This run uses the IHP SG13G2 PDK with a modified .lib file. The gates' delay, capacitance and power values were changed, so the results differ from those of the original IHP SG13G2. The other PDK files (.lef, .gds, wire RC) are unchanged.

$ cat src/rtl/matrix_pkg.sv
// Shared types and widths for the matrix add/subtract sequencer.
// Optional feature macro used by this slice: MATRIX_ADDSUB_ABORT_EN.
package matrix_pkg;

    localparam int ELEM_W = 4;
    localparam int RES_W  = 5;

    typedef enum logic [1:0] {
        IDLE = 2'd0,
        RUN  = 2'd1,
        DONE = 2'd2
    } state_t;

    // Element index width; a 1x1 matrix still needs a 1-bit counter.
    function automatic int idx_width(input int n);
        return (n > 1) ? $clog2(n) : 1;
    endfunction

endpackage

$ cat src/rtl/matrix_addsub_seq_if.sv
// Operand/result bus of the matrix add/subtract sequencer.
// MATRIX_ADDSUB_ABORT_EN adds the abort request line.
interface matrix_addsub_seq_if #(
    parameter int ROWS = 2,
    parameter int COLS = 2
);
    import matrix_pkg::*;

    localparam int N = ROWS * COLS;

    // Handshake: start is a request taken only while idle, together with op,
    // a_flat and b_flat; busy covers RUN and DONE; done is a one-cycle pulse
    // after which c_flat stays stable until the next accepted start.
    logic                  start;
    logic                  op;
    logic [ELEM_W*N-1:0]   a_flat;
    logic [ELEM_W*N-1:0]   b_flat;
    logic [RES_W*N-1:0]    c_flat;
    logic                  busy;
    logic                  done;
`ifdef MATRIX_ADDSUB_ABORT_EN
    logic                  abort;

    modport master (
        output start, op, a_flat, b_flat, abort,
        input  c_flat, busy, done
    );

    modport slave (
        input  start, op, a_flat, b_flat, abort,
        output c_flat, busy, done
    );
`else
    modport master (
        output start, op, a_flat, b_flat,
        input  c_flat, busy, done
    );

    modport slave (
        input  start, op, a_flat, b_flat,
        output c_flat, busy, done
    );
`endif

endinterface

$ cat src/rtl/AdderSubtractor.sv
// Shared 4-bit adder/subtractor datapath with a 5-bit result.
// Add: bit 4 is the carry. Sub: 5-bit two's complement, bit 4 set iff A < B.
module AdderSubtractor
    import matrix_pkg::*;
(
    input  logic [ELEM_W-1:0] A,
    input  logic [ELEM_W-1:0] B,
    input  logic              Op,
    output logic [RES_W-1:0]  S
);

    always_comb begin
        S = '0;
        if (Op) begin
            S = {1'b0, A} - {1'b0, B};
        end else begin
            S = {1'b0, A} + {1'b0, B};
        end
    end

endmodule

$ cat src/rtl/matrix_addsub_seq.sv
// Element-serial matrix add/subtract: one shared AdderSubtractor, one element per cycle.
// MATRIX_ADDSUB_ABORT_EN adds an abort request honoured only in RUN.
module matrix_addsub_seq
    import matrix_pkg::*;
#(
    parameter int ROWS = 2,
    parameter int COLS = 2
) (
    input  logic               clk,
    input  logic               rst_n,
    matrix_addsub_seq_if.slave bus,
    output state_t             state_dbg
);

    localparam int N     = ROWS * COLS;
    localparam int IDX_W = idx_width(N);
    localparam int AW    = ELEM_W * N;
    localparam int CW    = RES_W * N;

    state_t             state_q, state_d;
    logic [IDX_W-1:0]   idx_q, idx_d;
    logic [AW-1:0]      a_q, a_d;
    logic [AW-1:0]      b_q, b_d;
    logic               op_q, op_d;
    logic [CW-1:0]      c_q, c_d;

    logic [ELEM_W-1:0]  a_sel;
    logic [ELEM_W-1:0]  b_sel;
    logic [RES_W-1:0]   sum;
    logic               last_elem;
    logic               abort_req;

`ifdef MATRIX_ADDSUB_ABORT_EN
    assign abort_req = bus.abort;
`else
    assign abort_req = 1'b0;
`endif

    // Operands come only from the latched copies, so bus changes mid-run are invisible.
    assign a_sel     = a_q[int'(idx_q)*ELEM_W +: ELEM_W];
    assign b_sel     = b_q[int'(idx_q)*ELEM_W +: ELEM_W];
    assign last_elem = (idx_q == IDX_W'(N - 1));

    AdderSubtractor u_addsub (
        .A  (a_sel),
        .B  (b_sel),
        .Op (op_q),
        .S  (sum)
    );

    always_comb begin
        state_d = state_q;
        idx_d   = idx_q;
        a_d     = a_q;
        b_d     = b_q;
        op_d    = op_q;
        c_d     = c_q;

        case (state_q)
            IDLE: begin
                if (bus.start) begin
                    state_d = RUN;
                    a_d     = bus.a_flat;
                    b_d     = bus.b_flat;
                    op_d    = bus.op;
                    c_d     = '0;
                    idx_d   = '0;
                end
            end
            RUN: begin
                // The element addressed this cycle is written even when aborting.
                c_d[int'(idx_q)*RES_W +: RES_W] = sum;
                if (abort_req) begin
                    state_d = IDLE;
                    idx_d   = '0;
                end else if (last_elem) begin
                    state_d = DONE;
                    idx_d   = '0;
                end else begin
                    idx_d = idx_q + IDX_W'(1);
                end
            end
            DONE: begin
                state_d = IDLE;
            end
            default: begin
                state_d = IDLE;
            end
        endcase
    end

    always_ff @(posedge clk) begin
        if (!rst_n) begin
            state_q <= IDLE;
            idx_q   <= '0;
            a_q     <= '0;
            b_q     <= '0;
            op_q    <= 1'b0;
            c_q     <= '0;
        end else begin
            state_q <= state_d;
            idx_q   <= idx_d;
            a_q     <= a_d;
            b_q     <= b_d;
            op_q    <= op_d;
            c_q     <= c_d;
        end
    end

    assign bus.c_flat = c_q;
    assign bus.busy   = (state_q != IDLE);
    assign bus.done   = (state_q == DONE);
    assign state_dbg  = state_q;

endmodule

$ cat src/flat_wrapper.sv
// flat-port wrapper written by rule: the top's interface ports become plain ports
module matrix_addsub_seq_flat import matrix_pkg::*;
#(
    parameter int ROWS = 2,
    parameter int COLS = 2
)
  (clk, rst_n, state_dbg, bus_start, bus_op, bus_a_flat, bus_b_flat, bus_c_flat, bus_busy, bus_done);
  matrix_addsub_seq_if #(.ROWS(ROWS), .COLS(COLS)) bus_i ();
  input  logic clk;
  input  logic rst_n;
  output state_t state_dbg;
  input wire logic [$bits(bus_i.start)-1:0] bus_start;
  input wire logic [$bits(bus_i.op)-1:0] bus_op;
  input wire logic [$bits(bus_i.a_flat)-1:0] bus_a_flat;
  input wire logic [$bits(bus_i.b_flat)-1:0] bus_b_flat;
  output wire logic [$bits(bus_i.c_flat)-1:0] bus_c_flat;
  output wire logic [$bits(bus_i.busy)-1:0] bus_busy;
  output wire logic [$bits(bus_i.done)-1:0] bus_done;
  assign bus_i.start = bus_start;
  assign bus_i.op = bus_op;
  assign bus_i.a_flat = bus_a_flat;
  assign bus_i.b_flat = bus_b_flat;
  assign bus_c_flat = bus_i.c_flat;
  assign bus_busy = bus_i.busy;
  assign bus_done = bus_i.done;
  matrix_addsub_seq #(.ROWS(ROWS), .COLS(COLS)) u_core (.clk(clk), .rst_n(rst_n), .bus(bus_i), .state_dbg(state_dbg));
endmodule
$ cat config.mk
export PLATFORM = ihp-sg13g2
export DESIGN_NAME = matrix_addsub_seq_flat
export DESIGN_NICKNAME = d
export VERILOG_FILES = /design/src/rtl/matrix_pkg.sv /design/src/rtl/matrix_addsub_seq_if.sv /design/src/rtl/AdderSubtractor.sv /design/src/rtl/matrix_addsub_seq.sv /design/src/flat_wrapper.sv
export SDC_FILE = /design/constraint.sdc
export NUM_CORES = 1
export LEC_CHECK = 0
export BUFFER_PORTS_ARGS = -buffer_cell sg13g2_buf_4
export CAP_MARGIN = 20
export CORE_UTILIZATION = 57
export DETAILED_ROUTE_END_ITERATION = 10
export GPL_ROUTABILITY_DRIVEN = 0
export GPL_TIMING_DRIVEN = 0
export LIB_FILES = /design/modified/sg13g2_stdcell_typ_1p20V_25C.lib
export PLACE_DENSITY = 0.82
export SYNTH_ARGS = -nofsm -noshare
export SYNTH_HDL_FRONTEND = slang
export SYNTH_HIERARCHICAL = 1
export SYNTH_SLANG_ARGS = --single-unit
$ cat constraint.sdc
create_clock -name clk -period 2.15 [get_ports clk]
set_input_delay 0.3225 -clock clk [delete_from_list [all_inputs] [get_ports clk]]
set_output_delay 0.3225 -clock clk [all_outputs]
set_load 0.02 [all_outputs]
$ cat ihp-sg13g2_excerpts/config.mk
# Some lines of ihp-sg13g2/config.mk
# The design's config.mk overrides what is set with ?=.
export DONT_USE_CELLS += \
sg13g2_lgcp_1 \
sg13g2_sighold \
sg13g2_slgcp_1 \
sg13g2_dfrbp_2
export IO_PLACER_V ?= Metal2
export IO_PLACER_H ?= Metal3
export MIN_ROUTING_LAYER    ?= Metal2
export MAX_ROUTING_LAYER    ?= Metal5
$ cat ihp-sg13g2_excerpts/tech.lef
# Some lines of ihp-sg13g2/lef/sg13g2_tech.lef
LAYER Metal1
  TYPE ROUTING ;
  DIRECTION HORIZONTAL ;
  PITCH 0.42 ;
  WIDTH 0.16 ;
END Metal1
LAYER Metal2
  TYPE ROUTING ;
  DIRECTION VERTICAL ;
  PITCH 0.48 ;
  WIDTH 0.20 ;
END Metal2
LAYER Metal3
  TYPE ROUTING ;
  DIRECTION HORIZONTAL ;
  PITCH 0.42 ;
  WIDTH 0.20 ;
END Metal3
LAYER Metal4
  TYPE ROUTING ;
  DIRECTION VERTICAL ;
  PITCH 0.48 ;
  WIDTH 0.20 ;
END Metal4
LAYER Metal5
  TYPE ROUTING ;
  DIRECTION HORIZONTAL ;
  PITCH 0.42 ;
  WIDTH 0.20 ;
END Metal5
# Some lines of ihp-sg13g2/lef/sg13g2_stdcell.lef
SITE CoreSite
  CLASS CORE ;
  SIZE 0.48 BY 3.78 ;
END CoreSite
$ cat ihp-sg13g2_excerpts/setRC.tcl
# Some lines of ihp-sg13g2/setRC.tcl
# Resistance in kohm and capacitance in pF, per um of wire. Final timing uses extracted values instead.
set_layer_rc -layer Metal2 -resistance 2.53519E-03 -capacitance 1.69121E-04
set_layer_rc -layer Metal3 -resistance 1.54329E-03 -capacitance 1.82832E-04
set_layer_rc -layer Metal4 -resistance 6.31424E-04 -capacitance 1.66454E-04
set_layer_rc -layer Metal5 -resistance 6.84051E-04 -capacitance 8.57431E-05
set_wire_rc -signal -resistance 2.07259E-03 -capacitance 1.73072E-04
set_wire_rc -clock -resistance 2.48603E-03 -capacitance 1.44812E-04
$ cat ihp-sg13g2_excerpts/modified/cells.lib
/* modified .lib: these are not the original PDK's values */
/* An excerpt, not the whole library; the values are the modified ones that the flow read. Cells:
   for some kinds of gate, the type with the most instances after synthesis of run 1. Some cells of
   the worst setup path after synthesis of run 1 are included. Delay tables are given for some arcs
   of that path, cut to the rows and columns near its slews and loads. Of an arc's conditions, only
   those that set its delay on the path are kept. The other tables are samples, cut to their first
   index points. Other cells, attributes and tables are omitted. */
/* /design/modified/sg13g2_stdcell_typ_1p20V_25C.lib (modified) */
library (sg13g2_stdcell_typ_1p20V_25C) {
  delay_model : table_lookup;
  capacitive_load_unit (1,pf);
  leakage_power_unit : "1pW";
  time_unit : "1ns";
  voltage_unit : "1V";
  nom_voltage : 1.2;
  power_lut_template (POWER_7x7ds1) {
    variable_1 : input_transition_time;
    variable_2 : total_output_net_capacitance;
  }
  lu_table_template (TIMING_DELAY_7x7ds1) {
    variable_1 : input_net_transition;
    variable_2 : total_output_net_capacitance;
  }
  power_lut_template (passive_POWER_7x1ds1) {
    variable_1 : input_transition_time;
  }
  cell (sg13g2_a21oi_1) {
    area : 9.072;
    cell_leakage_power : 59.528;
    pin (Y) {
      direction : "output";
      function : "!((A1*A2)+B1)";
      max_capacitance : 0.3;
    }
    pin (A1) {
      direction : "input";
      capacitance : 0.00343587;
      rise_capacitance : 0.00340395;
      fall_capacitance : 0.00346779;
    }
    pin (A2) {
      direction : "input";
      capacitance : 0.00347642;
      rise_capacitance : 0.00352923;
      fall_capacitance : 0.0034236;
    }
    pin (B1) {
      direction : "input";
      capacitance : 0.00328125;
      rise_capacitance : 0.00336163;
      fall_capacitance : 0.00320088;
    }
  }
  cell (sg13g2_a21oi_2) {
    area : 14.5152;
    pin (Y) {
      direction : "output";
      function : "!((A1*A2)+B1)";
      max_capacitance : 0.6;
      timing () {
        related_pin : "A2";
        timing_sense : negative_unate;
        timing_type : combinational;
        cell_rise (TIMING_DELAY_7x7ds1) {
          index_1 ("0.0186, 0.0966");
          index_2 ("0.001, 0.0468");
          values ( \
            "0.0474257, 0.172722", \
            "0.0730502, 0.203536" \
          );
        }
      }
    }
    pin (A1) {
      direction : "input";
      capacitance : 0.00662687;
      rise_capacitance : 0.00656425;
      fall_capacitance : 0.00668947;
    }
    pin (A2) {
      direction : "input";
      capacitance : 0.00693152;
      rise_capacitance : 0.00703535;
      fall_capacitance : 0.00682769;
    }
    pin (B1) {
      direction : "input";
      capacitance : 0.00642973;
      rise_capacitance : 0.00659108;
      fall_capacitance : 0.00626836;
    }
  }
  cell (sg13g2_and2_1) {
    area : 9.072;
    cell_leakage_power : 72.9333;
    pin (X) {
      direction : "output";
      function : "(A*B)";
      max_capacitance : 0.3;
      timing () {
        related_pin : "A";
        timing_sense : positive_unate;
        timing_type : combinational;
        cell_rise (TIMING_DELAY_7x7ds1) {
          index_1 ("0.0186, 0.0966");
          index_2 ("0.001, 0.0234");
          values ( \
            "0.0769051, 0.156695", \
            "0.114245, 0.195164" \
          );
        }
      }
    }
    pin (A) {
      direction : "input";
      capacitance : 0.00266969;
      rise_capacitance : 0.00267159;
      fall_capacitance : 0.00266778;
    }
    pin (B) {
      direction : "input";
      capacitance : 0.00266293;
      rise_capacitance : 0.00271897;
      fall_capacitance : 0.00260688;
    }
  }
  cell (sg13g2_buf_16) {
    area : 45.36;
    pin (X) {
      direction : "output";
      function : "A";
      max_capacitance : 4.8;
      timing () {
        related_pin : "A";
        timing_sense : positive_unate;
        timing_type : combinational;
        cell_rise (TIMING_DELAY_7x7ds1) {
          index_1 ("0.0186, 0.0966, 0.174");
          index_2 ("0.001, 0.3744");
          values ( \
            "0.0352608, 0.0818635", \
            "0.0589743, 0.106329", \
            "0.0743564, 0.122981" \
          );
        }
      }
    }
    pin (A) {
      direction : "input";
      capacitance : 0.0173909;
      rise_capacitance : 0.0176825;
      fall_capacitance : 0.0170993;
    }
  }
  cell (sg13g2_buf_2) {
    area : 9.072;
    cell_leakage_power : 183.36;
    pin (X) {
      direction : "output";
      function : "A";
      max_capacitance : 0.6;
    }
    pin (A) {
      direction : "input";
      capacitance : 0.00267165;
      rise_capacitance : 0.00271626;
      fall_capacitance : 0.00262703;
    }
  }
  cell (sg13g2_dfrbpq_1) {
    area : 48.9888;
    cell_leakage_power : 393.097;
    pin (Q) {
      direction : "output";
      function : "IQ";
      max_capacitance : 0.3;
      timing () {
        related_pin : "CLK";
        timing_sense : non_unate;
        timing_type : rising_edge;
        cell_rise (TIMING_DELAY_7x7ds1) {
          index_1 ("0.0186, 0.0966");
          index_2 ("0.001, 0.0234");
          values ( \
            "0.137555, 0.194969", \
            "0.170617, 0.228538" \
          );
        }
      }
    }
    pin (CLK) {
      direction : "input";
      capacitance : 0.00357289;
      rise_capacitance : 0.00383046;
      fall_capacitance : 0.00327238;
      internal_power () {
        rise_power (passive_POWER_7x1ds1) {
          index_1 ("0.0186, 0.0966");
          values ( \
            "0.0058548, 0.00565007" \
          );
        }
      }
    }
    pin (D) {
      direction : "input";
      capacitance : 0.00183131;
      rise_capacitance : 0.00181829;
      fall_capacitance : 0.00184434;
    }
    pin (RESET_B) {
      direction : "input";
      capacitance : 0.00656179;
      rise_capacitance : 0.0065746;
      fall_capacitance : 0.00655111;
    }
    ff (IQ,IQN) {
      clear : "RESET_B'";
      clocked_on : "CLK";
      next_state : "D";
    }
  }
  cell (sg13g2_inv_1) {
    area : 5.4432;
    cell_leakage_power : 59.853;
    pin (Y) {
      direction : "output";
      function : "!(A)";
      max_capacitance : 0.3;
      timing () {
        related_pin : "A";
        timing_sense : negative_unate;
        timing_type : combinational;
        cell_rise (TIMING_DELAY_7x7ds1) {
          index_1 ("0.0186, 0.0966, 0.174");
          index_2 ("0.001, 0.0234, 0.039");
          values ( \
            "0.0215929, 0.0891417, 0.134544", \
            "0.0418251, 0.133748, 0.180959", \
            "0.0519323, 0.169082, 0.221799" \
          );
        }
      }
    }
    pin (A) {
      direction : "input";
      capacitance : 0.00364166;
      rise_capacitance : 0.00370738;
      fall_capacitance : 0.00357595;
    }
  }
  cell (sg13g2_mux4_1) {
    area : 38.1024;
    cell_leakage_power : 274.335;
    pin (X) {
      direction : "output";
      function : "(A0*(!S0*!S1))+(A1*(S0*!S1))+(A2*(!S0*S1))+(A3*(S0*S1))";
      max_capacitance : 0.3;
      timing () {
        related_pin : "S0";
        timing_sense : negative_unate;
        timing_type : combinational;
        when : "(A2 * !A3 * S1)";
        cell_fall (TIMING_DELAY_7x7ds1) {
          index_1 ("0.0186, 0.0966, 0.174");
          index_2 ("0.0234, 0.039");
          values ( \
            "0.289568, 0.331805", \
            "0.330993, 0.373343", \
            "0.35742, 0.399311" \
          );
        }
      }
    }
    pin (A0) {
      direction : "input";
      capacitance : 0.00395101;
      rise_capacitance : 0.00401275;
      fall_capacitance : 0.00388927;
    }
    pin (A1) {
      direction : "input";
      capacitance : 0.00391883;
      rise_capacitance : 0.00397678;
      fall_capacitance : 0.00386089;
    }
    pin (A2) {
      direction : "input";
      capacitance : 0.00394909;
      rise_capacitance : 0.00400838;
      fall_capacitance : 0.00388981;
    }
    pin (A3) {
      direction : "input";
      capacitance : 0.00403679;
      rise_capacitance : 0.00409441;
      fall_capacitance : 0.00397915;
    }
    pin (S0) {
      direction : "input";
      capacitance : 0.0117133;
      rise_capacitance : 0.0139595;
      fall_capacitance : 0.009467;
    }
    pin (S1) {
      direction : "input";
      capacitance : 0.00712563;
      rise_capacitance : 0.00720409;
      fall_capacitance : 0.00704718;
    }
  }
  cell (sg13g2_nand2_2) {
    area : 10.8864;
    pin (Y) {
      direction : "output";
      function : "!(A*B)";
      max_capacitance : 0.6;
      timing () {
        related_pin : "A";
        timing_sense : negative_unate;
        timing_type : combinational;
        cell_rise (TIMING_DELAY_7x7ds1) {
          index_1 ("0.0966, 0.174");
          index_2 ("0.001, 0.0468, 0.078");
          values ( \
            "0.0413102, 0.137113, 0.184684", \
            "0.0507992, 0.172741, 0.225942" \
          );
        }
      }
    }
    pin (A) {
      direction : "input";
      capacitance : 0.00592712;
      rise_capacitance : 0.00602527;
      fall_capacitance : 0.00582897;
    }
    pin (B) {
      direction : "input";
      capacitance : 0.00605592;
      rise_capacitance : 0.00630945;
      fall_capacitance : 0.00580239;
    }
  }
  cell (sg13g2_nand3_1) {
    area : 9.072;
    cell_leakage_power : 43.5924;
    pin (Y) {
      direction : "output";
      function : "!(A*B*C)";
      max_capacitance : 0.3;
      internal_power () {
        related_pin : "C";
        rise_power (POWER_7x7ds1) {
          index_1 ("0.0186, 0.0966");
          index_2 ("0.001, 0.0234");
          values ( \
            "0.00204897, 0.00205935", \
            "0.001864, 0.0019664" \
          );
        }
      }
    }
    pin (A) {
      direction : "input";
      capacitance : 0.00305256;
      rise_capacitance : 0.00309068;
      fall_capacitance : 0.00301443;
    }
    pin (B) {
      direction : "input";
      capacitance : 0.00319006;
      rise_capacitance : 0.0033018;
      fall_capacitance : 0.00307831;
    }
    pin (C) {
      direction : "input";
      capacitance : 0.00315792;
      rise_capacitance : 0.00328627;
      fall_capacitance : 0.00302958;
    }
  }
  cell (sg13g2_nor2_1) {
    area : 7.2576;
    cell_leakage_power : 40.6325;
    pin (Y) {
      direction : "output";
      function : "!(A+B)";
      max_capacitance : 0.3;
      timing () {
        related_pin : "A";
        timing_sense : negative_unate;
        timing_type : combinational;
        cell_rise (TIMING_DELAY_7x7ds1) {
          index_1 ("0.0186, 0.0966");
          index_2 ("0.001, 0.0234, 0.039");
          values ( \
            "0.0272661, 0.112396, 0.170752", \
            "0.0426469, 0.132626, 0.191179" \
          );
        }
      }
    }
    pin (A) {
      direction : "input";
      capacitance : 0.0044698;
      rise_capacitance : 0.0044279;
      fall_capacitance : 0.00451169;
    }
    pin (B) {
      direction : "input";
      capacitance : 0.00429102;
      rise_capacitance : 0.00439937;
      fall_capacitance : 0.00418265;
    }
  }
  cell (sg13g2_o21ai_1) {
    area : 9.072;
    cell_leakage_power : 75.984;
    pin (Y) {
      direction : "output";
      function : "!((A1+A2)*B1)";
      max_capacitance : 0.3;
      timing () {
        related_pin : "A1";
        timing_sense : negative_unate;
        timing_type : combinational;
        cell_rise (TIMING_DELAY_7x7ds1) {
          index_1 ("0.0186, 0.0966, 0.174");
          index_2 ("0.001, 0.0234");
          values ( \
            "0.0401049, 0.134176", \
            "0.057209, 0.153619", \
            "0.0683304, 0.170259" \
          );
        }
      }
      internal_power () {
        related_pin : "B1";
        rise_power (POWER_7x7ds1) {
          index_1 ("0.0186, 0.0966");
          index_2 ("0.001, 0.0234, 0.039");
          values ( \
            "0.00148448, 0.00193465, 0.00192797", \
            "0.00135005, 0.00172776, 0.00176192" \
          );
        }
      }
    }
    pin (A1) {
      direction : "input";
      capacitance : 0.00438302;
      rise_capacitance : 0.00450343;
      fall_capacitance : 0.0042626;
    }
    pin (A2) {
      direction : "input";
      capacitance : 0.00434278;
      rise_capacitance : 0.0045858;
      fall_capacitance : 0.00409976;
    }
    pin (B1) {
      direction : "input";
      capacitance : 0.00417252;
      rise_capacitance : 0.00428951;
      fall_capacitance : 0.00405553;
    }
  }
  cell (sg13g2_or2_1) {
    area : 9.072;
    cell_leakage_power : 65.4901;
    pin (X) {
      direction : "output";
      function : "(A+B)";
      max_capacitance : 0.3;
      timing () {
        related_pin : "A";
        timing_sense : positive_unate;
        timing_type : combinational;
        cell_rise (TIMING_DELAY_7x7ds1) {
          index_1 ("0.0186, 0.0966, 0.174");
          index_2 ("0.001, 0.0234, 0.039");
          values ( \
            "0.0434024, 0.0942026, 0.127646", \
            "0.0720184, 0.123222, 0.156706", \
            "0.0904727, 0.142345, 0.175798" \
          );
        }
      }
    }
    pin (A) {
      direction : "input";
      capacitance : 0.00367844;
      rise_capacitance : 0.00366436;
      fall_capacitance : 0.0036925;
    }
    pin (B) {
      direction : "input";
      capacitance : 0.00342271;
      rise_capacitance : 0.00349995;
      fall_capacitance : 0.00334545;
    }
  }
  cell (sg13g2_tiehi) {
    area : 7.2576;
    cell_leakage_power : 47.0335;
    pin (L_HI) {
      direction : "output";
      function : "1";
    }
  }
  cell (sg13g2_xnor2_1) {
    area : 14.5152;
    cell_leakage_power : 149.971;
    pin (Y) {
      direction : "output";
      function : "!(A^B)";
      max_capacitance : 0.3;
      timing () {
        related_pin : "B";
        timing_sense : positive_unate;
        timing_type : combinational;
        when : "A";
        cell_rise (TIMING_DELAY_7x7ds1) {
          index_1 ("0.0186, 0.0966");
          index_2 ("0.001, 0.0234, 0.039");
          values ( \
            "0.0592226, 0.11736, 0.154602", \
            "0.087288, 0.146736, 0.184325" \
          );
        }
      }
    }
    pin (A) {
      direction : "input";
      capacitance : 0.00607153;
      rise_capacitance : 0.00610738;
      fall_capacitance : 0.00603569;
    }
    pin (B) {
      direction : "input";
      capacitance : 0.00549537;
      rise_capacitance : 0.00551838;
      fall_capacitance : 0.00547237;
    }
  }
}
The following results are with the modified .lib, not the original.
# Word level (Yosys, flattened, before mapping)
# Cells that the tools add are included.
[classes]
n_addsub = 4
mul = 1
n_eq_ne = 5
shift = 4
muxes = 10
reduce_logical = 6
[op_table]
columns = ["op", "count"]
rows = [
  ["case mux 20 bit (2 select lines)", 1],
  ["negator 32 -> 33 bit", 1],
  ["variable shift 5 x 33 -> 20 bit (first input constant)", 1],
  ["variable part select 5 x 33 -> 20 bit", 1],
  ["variable part select 16 x 5 -> 4 bit", 2],
  ["bitwise mux 20 bit", 1],
  ["two-way mux 20 bit", 1],
  ["two-way mux 2 bit", 4],
  ["case mux 2 bit (2 select lines)", 2],
  ["AND reduction 2 bit", 3],
  ["adder 4 x 4 -> 5 bit", 1],
  ["multiplier 2 x 3 -> 5 bit (second input constant)", 1],
  ["two-way mux 5 bit", 1],
  ["subtractor 4 x 4 -> 5 bit", 1],
  ["equality test 2 bit (second input constant)", 2],
  ["nonzero test 2 bit", 2],
  ["adder 2 x 1 -> 2 bit (second input constant)", 1],
  ["equality test 2 x 1 -> 1 bit (second input constant)", 1],
  ["zero test 2 bit", 1],
  ["!= test 2 x 1 -> 1 bit (second input constant)", 1],
  ["!= test 2 bit (second input constant)", 1],
]
[totals]
ff_bits = 57
inputBits = 36
out_inout_bits = 24
wordCells = 36

# Depth between registers and ports, before layout
# Gate-level depths: netlist of run 1.
[logic_depth]
ltp_word = 6
mapped_depth = 11
ltp_nobuf = 9

# By module
# Netlist of run 1, hierarchy kept.
[modules_own_cells]
columns = ["mod", "instances", "cells_each", "area_per_inst_um2"]
rows = [
  ["matrix_addsub_seq", 1, 292, 5347.0],
  ["AdderSubtractor", 1, 36, 386.5],
]

# Worst setup path before layout of run 1
# No wires, ideal clock.
[synth_timing]
path_type = "register -> register"
start = "reg u_core.idx_q[0]"
end = "reg u_core.c_q[14] (netlist: u_core/bus.c_flat[14])"
arrival_time_ns = 1.491
slack_ns = 0.557
stages_incl_launch_ff = 12
path_buffers = 2
period_less_slack_ns = 1.593
path_cell_list = "dfrbpq_1 > buf_16 > buf_4 > mux4_1 > nand2_2 > a21oi_2 > a221oi_1 > a21oi_2 > a21oi_2 > xnor2_1 > and2_1 > a21o_1"
[synth_between]
elab_chain_cells = 6
[synth_rtl]
columns = ["element", "line", "rtl"]
rows = [
  ["start, declared", "matrix_addsub_seq.sv:21", "logic [IDX_W-1:0] idx_q, idx_d;"],
  ["start signal, assigned", "matrix_addsub_seq.sv:102", "idx_q <= idx_d;"],
  ["variable part select 16 x 5 -> 4 bit *", "matrix_addsub_seq.sv:41", "assign b_sel = b_q[int'(idx_q)*ELEM_W +: ELEM_W];"],
  ["named net u_core.b_sel[1]", "matrix_addsub_seq.sv:28", "logic [ELEM_W-1:0] b_sel;"],
  ["adder 4 x 4 -> 5 bit or subtractor 4 x 4 -> 5 bit (tied branches)", "AdderSubtractor.sv:17, AdderSubtractor.sv:15", ""],
  ["two-way mux 5 bit *", "AdderSubtractor.sv:14", "if (Op) begin"],
  ["named net u_core.sum[4]", "matrix_addsub_seq.sv:29", "logic [RES_W-1:0] sum;"],
  ["variable part select 5 x 33 -> 20 bit *", "matrix_addsub_seq.sv:72", "c_d[int'(idx_q)*RES_W +: RES_W] = sum;"],
  ["bitwise mux 20 bit *", "matrix_addsub_seq.sv:72", ""],
  ["case mux 20 bit (2 select lines) *", "matrix_addsub_seq.sv:59", "case (state_q)"],
  ["end signal, assigned", "matrix_addsub_seq.sv:99", "c_q <= '0;"],
  ["end signal, assigned", "matrix_addsub_seq.sv:106", "c_q <= c_d;"],
  ["end, declared", "matrix_addsub_seq.sv:25", "logic [CW-1:0] c_q, c_d;"],
]
# The timed path passes the listed nets; every way through them passes the cells marked *.
# A chain may end at the register's enable or synchronous reset.

# Final worst setup path of run 1
[layout_timing]
start = "reg u_core.idx_q[0]"
end = "reg u_core.c_q[4] (netlist: u_core/bus.c_flat[4])"
# The elaborated chain is that of the path after synthesis.

# Use of the excerpt's cells after synthesis of run 1
[synth_cells_by_type]
columns = ["cell_type", "count", "total_area_um2"]
rows = [
  ["dfrbpq_1", 57, 2792.4],
  ["o21ai_1", 42, 381.0],
  ["nand3_1", 39, 353.8],
  ["a21oi_1", 37, 335.7],
  ["buf_2", 15, 136.1],
  ["and2_1", 11, 99.8],
  ["mux4_1", 8, 304.8],
  ["xnor2_1", 8, 116.1],
  ["nor2_1", 6, 43.5],
  ["inv_1", 5, 27.2],
  ["a21oi_2", 4, 58.1],
  ["buf_16", 2, 90.7],
  ["nand2_2", 2, 21.8],
  ["or2_1", 2, 18.1],
  ["tiehi", 1, 7.3],
  ["other types (16)", 89, 947.1],
  ["all cells", 328, 5733.5],
]

# Slew, load and delay along the worst setup path after synthesis of run 1
# No wires, ideal clock.
[synth_launch]
path_type = "register -> register"
launch_clk_at_ns = 0.0000
[synth_arcs]
columns = ["cell_type", "arc", "edge_in_out", "in_slew_ns", "fanout", "load_pF", "cell_delay_ns"]
rows = [
  ["dfrbpq_1", "CLK -> Q", "rise -> rise", 0.0000, 1, 0.0177, 0.1723],
  ["buf_16", "A -> X", "rise -> rise", 0.0714, 7, 0.0434, 0.0567],
  ["buf_4", "A -> X", "rise -> rise", 0.0171, 10, 0.1078, 0.0981],
  ["mux4_1", "S0 -> X", "rise -> fall", 0.0763, 6, 0.0274, 0.3310],
  ["nand2_2", "A -> Y", "fall -> rise", 0.1175, 1, 0.0070, 0.0574],
  ["a21oi_2", "A2 -> Y", "rise -> fall", 0.0456, 1, 0.0034, 0.0517],
  ["a221oi_1", "A2 -> Y", "fall -> rise", 0.0414, 2, 0.0127, 0.2155],
  ["a21oi_2", "A1 -> Y", "rise -> fall", 0.2099, 2, 0.0129, 0.1137],
  ["a21oi_2", "A2 -> Y", "fall -> rise", 0.0810, 1, 0.0055, 0.0807],
  ["xnor2_1", "B -> Y", "rise -> rise", 0.0501, 2, 0.0058, 0.0830],
  ["and2_1", "A -> X", "rise -> rise", 0.0715, 3, 0.0094, 0.1326],
  ["a21o_1", "A2 -> X", "rise -> rise", 0.0610, 1, 0.0018, 0.0979],
]
[synth_path_end]
arrival_time_ns = 1.4907
t_required_ns = 2.0472
slack_ns = 0.5565

The following results are with the modified .lib, not the original.
==> results of run 1 <==
## sequential cells by signal (all words and copies together) (netlist names)
name / count
u_core/bus.c_flat: 20
u_core/a_q: 16
u_core/b_q: 16
u_core/idx_q: 2
u_core/state_dbg: 2
u_core/op_q: 1
## final cells by class
type                            count  area (um2)  share of cell area, %
Buffer                             33         374                   4.85
Sequential cell                    57        2790                   36.3
Timing Repair Buffer               88        1070                   13.9
Inverter                            7        41.7                  0.542
Tie cell                           57         414                   5.37
Multi-Input combinational cell    230        2520                   32.7
Clock buffer                       24         494                   6.41
## routing by layer
layer / wire length (um) / global-route usage (%) / part of all wire (%)
Metal5: 43 / 0 / 0.34
Metal4: 681 / 0.0776 / 5.4
Metal3: 5330 / 15.1 / 42
Metal2: 6580 / 26.7 / 52
## how the worst min path moves through the flow
stage,to,slack [ns],cells past startpoint
finish,u_core/bus.c_flat[15],0.26,2
global route,u_core/op_q,0.25,3
CTS,u_core/bus.c_flat[19],0.26,2
detailed placement,u_core/bus.c_flat[19],0.25,2
global placement,u_core/bus.c_flat[19],0.25,2
floorplan,u_core/a_q[4],0.25,2
## where the power goes
group          internal [uW]  switching, uW
combinational            103            180
sequential               795           23.9
clock                    423            355
## cells by family (layout without fill, tap and decap cells)
logic type	after synthesis	in the layout
AO/OA/AOI/OAI	114	114
AND/OR/NAND/NOR	98	98
flip-flops	57	57
buffers and inverters	40	152
XOR/XNOR	10	10
multiplexers	8	8
other	1	57
## synth_stat cells (5+ instances only)
library cell  instances
buf_1                13
inv_1                 5
dfrbpq_1             57
a21o_1               15
mux4_1                8
buf_2                15
and2_1               11
nand3_1              39
nand2_1              22
nor2_1                6
xnor2_1               8
o21ai_1              42
a221oi_1             16
a21oi_1              37
## stage by stage
step	util [%]	cell area (um2)	hold WS, ns	total power (uW)
4_1_cts	78.4	7690	0.258	1890
3_3_place_gp	71.3	7000	0.248	1080
6_report	78.5	7700	0.259	1880
5_1_grt	78.5	7700	0.254	1980
3_5_place_dp	73.4	7200	0.254	1100
2_1_floorplan	-	6140	0.246	1000
## what timing repair did
action | in CTS | in global routing
setup buffers | 0 | 1
setup endpoints to repair | 0 | 6
endpoints found under the hold margin | 0 | 0
gates resized for setup | 0 | 0
## critical path, cell delays in order, from the launching register on
cell and delay [ns]:
dfrbpq_1 0.18, buf_16 0.06, buf_4 0.05, buf_1 0.24, mux4_1 0.42, or2_1 0.12, a21oi_1 0.16, o21ai_1 0.08
a21oi_2 0.10, a21oi_2 0.07, xnor2_1 0.09, and2_1 0.18, a21o_1 0.13
==> run_results.csv, run 1 <==
group,metric,value,unit
outcome,outcome,"finished with violations",
outcome,violations,"fanout limit",
global_routing,grt_max_degree,17,
logic_synthesis,synth_top_area_share,48.7,%
logic_synthesis,yosys_warnings,5,
timing,fin_crit,2.01,ns
clocking,htreeDepth,4,
timing,max_freq,499,MHz
logic_synthesis,synth-seq-cells,57,
place,dp_slack,0.0922,ns
detailed_routing,vias_per_cell,5.91,
cells_and_area,instances_no_fill,496,
logic_synthesis,synth_simple_gate_area_share,15.2,%
timing,relSlewSlack,87.5,%
critical_path,crit_start,"u_core/idx_q[0]",
critical_path,cp_data_arrival_time,2.10,ns
cells_and_area,fin_nets,527,
timing,drv_fanout,1,
critical_path,timing.rr.start,"u_core/idx_q[0]",
timing,slew_violations,0,
critical_path,cp-end-kind,"register",
critical_path,path_max_fanout,8,
clocking,clock_latency,0.20,ns
global_routing,track_usage,10.1,%
clocking,cts_buffers,17,
power,p_leak,0.150,uW
clocking,cts_root_buf,"buf_4",
floorplan,tap_cells,0,
clocking,ctsLongestPathBuffers,2,
timing,setup_ws,0.145,ns
critical_path,critPathKind,"register to register",
clocking,path_clk_slew,0.02,ns
detailed_routing,via_count,2929,
cells_and_area,syn_to_final_growth,34.3,%
hold_path,hp-class,"register to register",
place,port_buffers,59,
detailed_routing,drcViolationCount,0,
timing,hold_viol,0,
floorplan,pin_count,60,
detailed_routing,drtAntennaViolNets,0,
logic_synthesis,avgSynthCellArea,17.5,um2
timing,fin_skew,0.00488,ns
floorplan,die_h,135,um
cells_and_area,final_cell_mix,"69 x buf_4, 57 x dfrbpq_1, 57 x tiehi",
logic_synthesis,synthesis.area,5730,um2
logic_synthesis,post_synth_num_cell_types,31,
cells_and_area,diodes,0,
cells_and_area,final_common_cell,"buf_4",
logic_synthesis,synth-compound-area-share,20.9,%
detailed_routing,wire_per_inst,25.5,um
place,dpl.cell_count,471,
clocking,cts_sinks,57,
floorplan,core_region_area,9810,um2
logic_synthesis,synthTopCellsByArea,"dfrbpq_1 49%, o21ai_1 6.6%, nand3_1 6.2%",
critical_path,reg2reg_slack,0.14,ns
logic_synthesis,ys_seq_area_share,48.7,%
place,place_hpwl,9.89,mm
timing,rsz0062_at_grt,"false",
cells_and_area,fillers,424,
cells_and_area,drive_above_1_share,23.8,%
critical_path,critPathCapture,"u_core/bus.c_flat[4]",
critical_path,start_kind,"register",
logic_synthesis,synth-xor-area-share,2.53,%
power,power_density,244,nW/um2
logic_synthesis,ys.flop_type,"dfrbpq_1",
global_routing,grt_pass1_vias,2947,
detailed_routing,first_pass_iters,4,
timing,post-route-period-util,93.3,%
floorplan,die_x,135,um
logic_synthesis,synth_area_leader_cell,"dfrbpq_1",
timing,tns,0,ns
floorplan,die-area,18300,um2
global_routing,antenna_found_initial,0,
power,irDropWorstVdd,2.85,mV
critical_path,crit_required,2.24,ns
floorplan,rows,26,
logic_synthesis,muxShareOfSynthArea,5.32,%
flow_run,cap_violations,0,
clocking,cts_tree,"built",
global_routing,grt_pass1_wl,19.8,mm
detailed_routing,wl,12.6,mm
critical_path,worst_r2r_path_depth,12,
global_routing,grt-ovfl-total,0,
timing,setup_viol,0,
timing,tightest_slew,0.312,ns
hold_path,hp-start,"u_core/bus.c_flat[15]",
detailed_routing,drt_iter0_drc,255,
logic_synthesis,synth_comb_area_leader,"compound AO/OA/AOI/OAI gates",
clocking,cts_hold_buf,0,
floorplan,start_util,58.4,%
logic_synthesis,synthCells,328,
critical_path,crit-reg2reg-capture,"u_core/bus.c_flat[4]",
(Power assumes the default switching activity.)
==> inputs of run 2 (changes only) <==
--- a/config.mk
+++ b/config.mk
@@ -7,12 +7,14 @@
 export LEC_CHECK = 0
 export BUFFER_PORTS_ARGS = -buffer_cell sg13g2_buf_4
 export CAP_MARGIN = 20
-export CORE_UTILIZATION = 57
+export CELL_PAD_IN_SITES_DETAIL_PLACEMENT = 1
+export CELL_PAD_IN_SITES_GLOBAL_PLACEMENT = 2
+export CORE_UTILIZATION = 38
 export DETAILED_ROUTE_END_ITERATION = 10
 export GPL_ROUTABILITY_DRIVEN = 0
 export GPL_TIMING_DRIVEN = 0
 export LIB_FILES = /design/modified/sg13g2_stdcell_typ_1p20V_25C.lib
-export PLACE_DENSITY = 0.82
+export PLACE_DENSITY_LB_ADDON = 0.1
 export SYNTH_ARGS = -nofsm -noshare
 export SYNTH_HDL_FRONTEND = slang
 export SYNTH_HIERARCHICAL = 1
The following results are with the modified .lib, not the original.
==> run_results.csv, run 2 (synthesis gave the netlist of run 1 again) <==
group,metric,value,unit
floorplan,die_h,158,um
floorplan,rows,32,
critical_path,worst_r2r_path_depth,12,
global_routing,grt-ovfl-total,0,
timing,setup_viol,0,
global_routing,track_usage,7.61,%
timing,fin_crit,1.90,ns
critical_path,crit_required,2.24,ns
clocking,clock_latency,0.20,ns
global_routing,antenna_found_initial,0,
cells_and_area,fin_area,7700,um2
detailed_routing,top_layer_used,"Metal5",
detailed_routing,drt_iter0_drc,134,
cells_and_area,final_cell_mix,"69 x buf_4, 57 x dfrbpq_1, 57 x tiehi",
detailed_routing,drcViolationCount,0,
power,p_clk_share,42.0,%
detailed_routing,via_count,2839,
detailed_routing,wl,13.3,mm
clocking,path_clk_slew,0.02,ns
floorplan,die-area,24900,um2
cells_and_area,largest_reg_flops,20,
global_routing,grt_pass1_wl,20.8,mm
detailed_routing,metal4_length,419,um
timing,fin_skew,0.00437,ns
floorplan,core_region_area,14800,um2
power,combPwrFrac,14.9,%
timing,relSlewSlack,90.3,%
timing,max_freq,527,MHz
detailed_routing,wl_metal2,7.53,mm
detailed_routing,wire_per_inst,26.9,um
clocking,cts_tree,"built",
cells_and_area,fin_nets,527,
cells_and_area,fillers,1005,
critical_path,slowest_delay,0.34,ns
clocking,cts_root_buf,"buf_4",
critical_path,path_common_cell,"a21oi_2",
critical_path,critPathKind,"register to register",
cells_and_area,drive_above_1_share,24.0,%
critical_path,cp_top_family,"compound AO/OA/AOI/OAI gates",
critical_path,cp-end-kind,"register",
detailed_routing,drtAntennaViolNets,0,
critical_path,critPathBufInv,3,
timing,hold_viol,0,
clocking,ctsLongestPathBuffers,2,
timing,post-route-period-util,88.3,%
place,dpl_cell_area,7200,um2
hold_path,hp-class,"register to register",
detailed_routing,first_pass_iters,4,
detailed_routing,vias_per_cell,5.72,
critical_path,reg2reg_slack,0.25,ns
floorplan,pin_count,60,
detailed_routing,wl_metal3,5.36,mm
place,port_buffers,59,
power,power_density,246,nW/um2
critical_path,crit_slowest_cell,"mux4_1",
floorplan,tap_cells,0,
global_routing,grt_max_degree,17,
global_routing,grt_pass1_vias,3041,
timing,drv_fanout,1,
power,seq_power_share,43.1,%
cells_and_area,final_common_cell,"buf_4",
cells_and_area,diodes,0,
critical_path,start_kind,"register",
timing,slew_violations,0,
timing,tightest_slew,0.244,ns
power,p_switching,575,uW
power,p_leak,0.364,uW
clocking,cts_sinks,57,
cells_and_area,syn_to_final_growth,34.3,%
timing,tns,0,ns
critical_path,cp.depth,12,
clocking,cts_buffers,17,
hold_path,hold_depth,2,
critical_path,worstPathCellList,"buf_16, buf_4, buf_2, mux4_1, nand2_2, a21oi_2, a221oi_1, a21oi_2, a21oi_2, xnor2_1, and2_1, a21o_1",
timing,rsz0062_at_grt,"false",
outcome,outcome,"finished with violations",
flow_run,cap_violations,0,
power,p_int,1320,uW
power,p_sw_share,30.3,%
critical_path,cp_data_arrival_time,1.99,ns
floorplan,start_util,38.7,%
floorplan,die_x,158,um
clocking,htreeDepth,4,
critical_path,path_max_fanout,8,
place,place_hpwl,10.6,mm
outcome,violations,"fanout limit",
power,irDropWorstVdd,4.40,mV
run 2: changes by cell type in the layout (fill, tap and decap cells not counted):
| cell | delta |
|---|---|
| buf_2 | +1 |
| buf_1 | -1 |
run 2: power by group through the flow:
stage | Combinational [uW] | Clock (uW) | Sequential, uW
detailed placement | 281 | 0 | 823
global placement | 269 | 0 | 821
global route | 314 | 869 | 822
floorplan | 178 | 0 | 823
finish | 282 | 797 | 818
CTS | 282 | 819 | 818
run 2: what timing repair did:
item / 4_1_cts / 5_1_grt
hold buffers: 0 / 0
setup buffers: 0 / 1
hold endpoints to repair: 0 / 0
setup endpoints to repair: 0 / 4
gates resized for setup: 0 / 1
run 2: stage by stage:
stage               hold WS (ns)  setup WS (ns)  utilization (%)  total power [uW]  instances
floorplan                  0.246          0.557                -              1000        384
global placement           0.250          0.310             47.3              1090        443
detailed placement         0.252         0.0464             48.6              1100        471
CTS                        0.257         0.0354             52.0              1920        495
global route               0.253          0.125             52.0              2010        496
finish                     0.256          0.251             52.0              1900        496
run 2: layer usage:
| layer | vias up | GRT usage (%) |
|---|---|---|
| Metal1 | 1516 | - |
| Metal5 | - | 0 |
| Metal3 | 58 | 11.1 |
| Metal2 | 1261 | 20.4 |
| Metal4 | 4 | 0 |
run 2: worst paths after layout:
path	startpoint	endpoint
setup / recovery	u_core/idx_q[0]	u_core/bus.c_flat[14]
hold / removal	u_core/bus.c_flat[18]	u_core/bus.c_flat[18]
hold reg to reg	u_core/bus.c_flat[18]	u_core/bus.c_flat[18]
setup reg to reg	u_core/idx_q[0]	u_core/bus.c_flat[14]
run 2: final cells by class:
| class | instances | area, um2 | area share, % |
|---|---|---|---|
| inverter | 7 | 41.7 | 0.542 |
| timing repair buffer | 88 | 1070 | 13.9 |
| tie | 57 | 414 | 5.37 |
| sequential | 57 | 2790 | 36.3 |
| clock buffer | 24 | 494 | 6.41 |
| multi-input combinational | 230 | 2520 | 32.7 |
| buffer | 33 | 374 | 4.85 |
run 2: worst min-delay path, delay by kind of cell, from the launching register on:
kind               cells  cell delay [ns]
AOI/OAI and AO/OA      1             0.03
DFF                    1             0.15
and+or+nand+nor        1             0.04
==> inputs of run 3 (changes only) <==
--- a/config.mk
+++ b/config.mk
@@ -5,11 +5,12 @@
 export SDC_FILE = /design/constraint.sdc
 export NUM_CORES = 1
 export LEC_CHECK = 0
+export ABC_AREA = 1
 export BUFFER_PORTS_ARGS = -buffer_cell sg13g2_buf_4
 export CAP_MARGIN = 20
 export CELL_PAD_IN_SITES_DETAIL_PLACEMENT = 1
 export CELL_PAD_IN_SITES_GLOBAL_PLACEMENT = 2
-export CORE_UTILIZATION = 38
+export CORE_UTILIZATION = 36
 export DETAILED_ROUTE_END_ITERATION = 10
 export GPL_ROUTABILITY_DRIVEN = 0
 export GPL_TIMING_DRIVEN = 0
The following results are with the modified .lib, not the original.
==> run_results.csv, run 3 <==
group,metric,value,unit
outcome,outcome,"finished with violations",
outcome,violations,"fanout limit",
detailed_routing,first_pass_iters,4,
clocking,clock_latency,0.21,ns
critical_path,start_kind,"register",
clocking,cts_sinks,57,
detailed_routing,drt_iter0_drc,92,
power,p_sw_share,32.9,%
critical_path,worst_r2r_path_depth,19,
floorplan,die-area,24700,um2
place,place_hpwl,9.17,mm
logic_synthesis,yosys_warnings,5,
detailed_routing,via_count,2583,
timing,setup_viol,0,
floorplan,tap_cells,0,
flow_run,cap_violations,0,
critical_path,cp_data_arrival_time,1.86,ns
cells_and_area,diodes,0,
logic_synthesis,synth_comb_area_leader,"simple AND/OR/NAND/NOR gates",
clocking,htreeDepth,4,
logic_synthesis,yosys-top-cells-count,"64 x inv_1, 57 x dfrbpq_1, 44 x o21ai_1",
place,port_buffers,58,
logic_synthesis,synth-compound-area-share,16.9,%
power,seq_power_share,41.3,%
logic_synthesis,ys.flop_type,"dfrbpq_1",
logic_synthesis,synthesis.area,5360,um2
critical_path,crit-reg2reg-capture,"u_core/bus.c_flat[14]",
power,p_int,1350,uW
hold_path,hp-class,"primary input to register",
critical_path,cp-end-kind,"register",
global_routing,grt-ovfl-total,0,
global_routing,track_usage,6.92,%
critical_path,reg2reg_slack,0.39,ns
timing,tightest_slew,0.287,ns
timing,relSlewSlack,88.6,%
timing,tns,0,ns
critical_path,timing.rr.start,"u_core/idx_q[0]",
floorplan,start_util,37.7,%
floorplan,core_region_area,14200,um2
timing,post-route-period-util,82.0,%
detailed_routing,wire_per_inst,22.7,um
logic_synthesis,yosysMostFrequentCell,"inv_1",
logic_synthesis,muxShareOfSynthArea,0,%
critical_path,path_max_fanout,8,
cells_and_area,fin_nets,544,
floorplan,die_x,157,um
power,power_density,279,nW/um2
floorplan,rows,31,
cells_and_area,regArea,2790,um2
logic_synthesis,post_synth_num_cell_types,24,
clocking,cts_buffers,17,
power,power,2020,uW
timing,drv_fanout,1,
timing,slew_violations,0,
logic_synthesis,synthCells,356,
critical_path,critPathKind,"register to register",
detailed_routing,wl,11.7,mm
cells_and_area,fillers,1021,
global_routing,grt_max_degree,17,
cells_and_area,multi_input_area,2000,um2
global_routing,grt_pass1_vias,2790,
cells_and_area,final_cell_mix,"66 x buf_4, 64 x inv_1, 57 x dfrbpq_1, 57 x tiehi, 44 x o21ai_1",
detailed_routing,drtAntennaViolNets,0,
floorplan,pin_count,60,
logic_synthesis,synth-xor-area-share,2.17,%
clocking,cts_hold_buf,0,
power,p_clk_share,39.3,%
timing,hold_viol,0,
logic_synthesis,synth_area_leader_cell,"dfrbpq_1",
logic_synthesis,synth_simple_gate_area_share,18.3,%
clocking,ctsLongestPathBuffers,2,
hold_path,hp-start,"rst_n",
hold_path,hold_end,"u_core/a_q[12]",
timing,rsz0062_at_grt,"false",
detailed_routing,drcViolationCount,0,
power,p_leak,0.349,uW
logic_synthesis,synth_top_area_share,52.1,%
place,dpl_cell_area,6750,um2
critical_path,crit_required,2.25,ns
global_routing,antenna_found_initial,0,
timing,fin_crit,1.76,ns
clocking,postCtsSetupRepairBufs,0,
detailed_routing,vias_per_cell,5.04,
clocking,path_clk_slew,0.02,ns
hold_path,hold_depth,3,
cells_and_area,syn_to_final_growth,35.1,%
clocking,cts_root_buf,"buf_4",
cells_and_area,largest_reg_flops,20,
cells_and_area,drive_above_1_share,20.1,%
clocking,cts_resized,0,
power,p_switching,664,uW
floorplan,die_h,157,um
logic_synthesis,synthTopCellsByArea,"dfrbpq_1 52%, o21ai_1 7.4%, inv_1 6.5%",
logic_synthesis,ys_seq_area_share,52.1,%
logic_synthesis,synth-seq-cells,57,
clocking,cts_tree,"built",
timing,max_freq,567,MHz
timing,fin_skew,0.0102,ns
power,irDropWorstVdd,4.30,mV
power,combPwrFrac,19.3,%
cells_and_area,fin_area,7240,um2
cells_and_area,final_common_cell,"buf_4",
global_routing,grt_pass1_wl,18.4,mm
logic_synthesis,avgSynthCellArea,15.1,um2
-- run 3: layout make-up --
| type | instances | share of cell area (%) |
|---|---|---|
| Clock buffer | 24 | 6.82 |
| Buffer | 15 | 2.63 |
| Timing Repair Buffer | 77 | 13.5 |
| Tie cell | 57 | 5.71 |
| Inverter | 66 | 5.06 |
| Sequential cell | 57 | 38.6 |
| Multi-Input combinational cell | 217 | 27.7 |
-- run 3: logic make-up after synthesis --
logic type	after synthesis
flops	57
simple gates	113
other cells	1
compound gates	96
xor+xnor	8
buf+inv	81
-- run 3: metal layers --
| layer | track usage (%) | wire, um | vias to the layer above |
|---|---|---|---|
| Metal3 | 10.8 | 5040 | 6 |
| Metal5 | 0 | 0 | - |
| Metal2 | 17.6 | 6590 | 1134 |
| Metal4 | 0 | 37 | 0 |
| Metal1 | - | - | 1443 |
-- run 3: critical path: stages, from the launching register on --
cell and delay, ns:
dfrbpq_1 0.17, buf_16 0.05, inv_1 0.06, nor2_2 0.04
buf_1 0.11, a22oi_1 0.11, nand2_1 0.22, o21ai_1 0.15
xnor2_1 0.08, nor2_1 0.08, nor2_2 0.04, nor2b_2 0.05
nor2b_2 0.05, nor2b_2 0.03, nor2b_1 0.04, nor2b_1 0.03
nor2_1 0.13, nand2_1 0.09, nor2b_1 0.06, nor2b_1 0.04
-- run 3: metrics by stage --
step	setup slack, ns	util [%]	cells	hold slack (ns)
6_report	0.387	50.9	513	0.228
5_1_grt	0.226	50.9	513	0.200
4_1_cts	0.361	50.9	513	0.225
3_5_place_dp	0.387	47.4	489	0.252
3_3_place_gp	0.462	46.4	470	0.252
2_1_floorplan	0.779	-	412	0.246
-- run 3: worst max path at each step --
stage / to / startpoint / slack [ns] / cells after the start
floorplan: u_core/bus.c_flat[4] / u_core/idx_q[1] / 0.78 / 15
global placement: u_core/bus.c_flat[19] / u_core/idx_q[1] / 0.46 / 17
detailed placement: u_core/bus.c_flat[19] / u_core/idx_q[0] / 0.39 / 18
CTS: u_core/bus.c_flat[14] / u_core/idx_q[0] / 0.36 / 19
global route: u_core/bus.c_flat[18] / u_core/idx_q[0] / 0.23 / 15
finish: u_core/bus.c_flat[14] / u_core/idx_q[0] / 0.39 / 19
-- run 3: power by group through the flow --
stage          combinational, uW  sequential, uW  clock [uW]
2_1_floorplan                251             840           0
3_3_place_gp                 375             836           0
3_5_place_dp                 392             838           0
4_1_cts                      394             834         817
5_1_grt                      437             839         867
6_report                     390             833         793
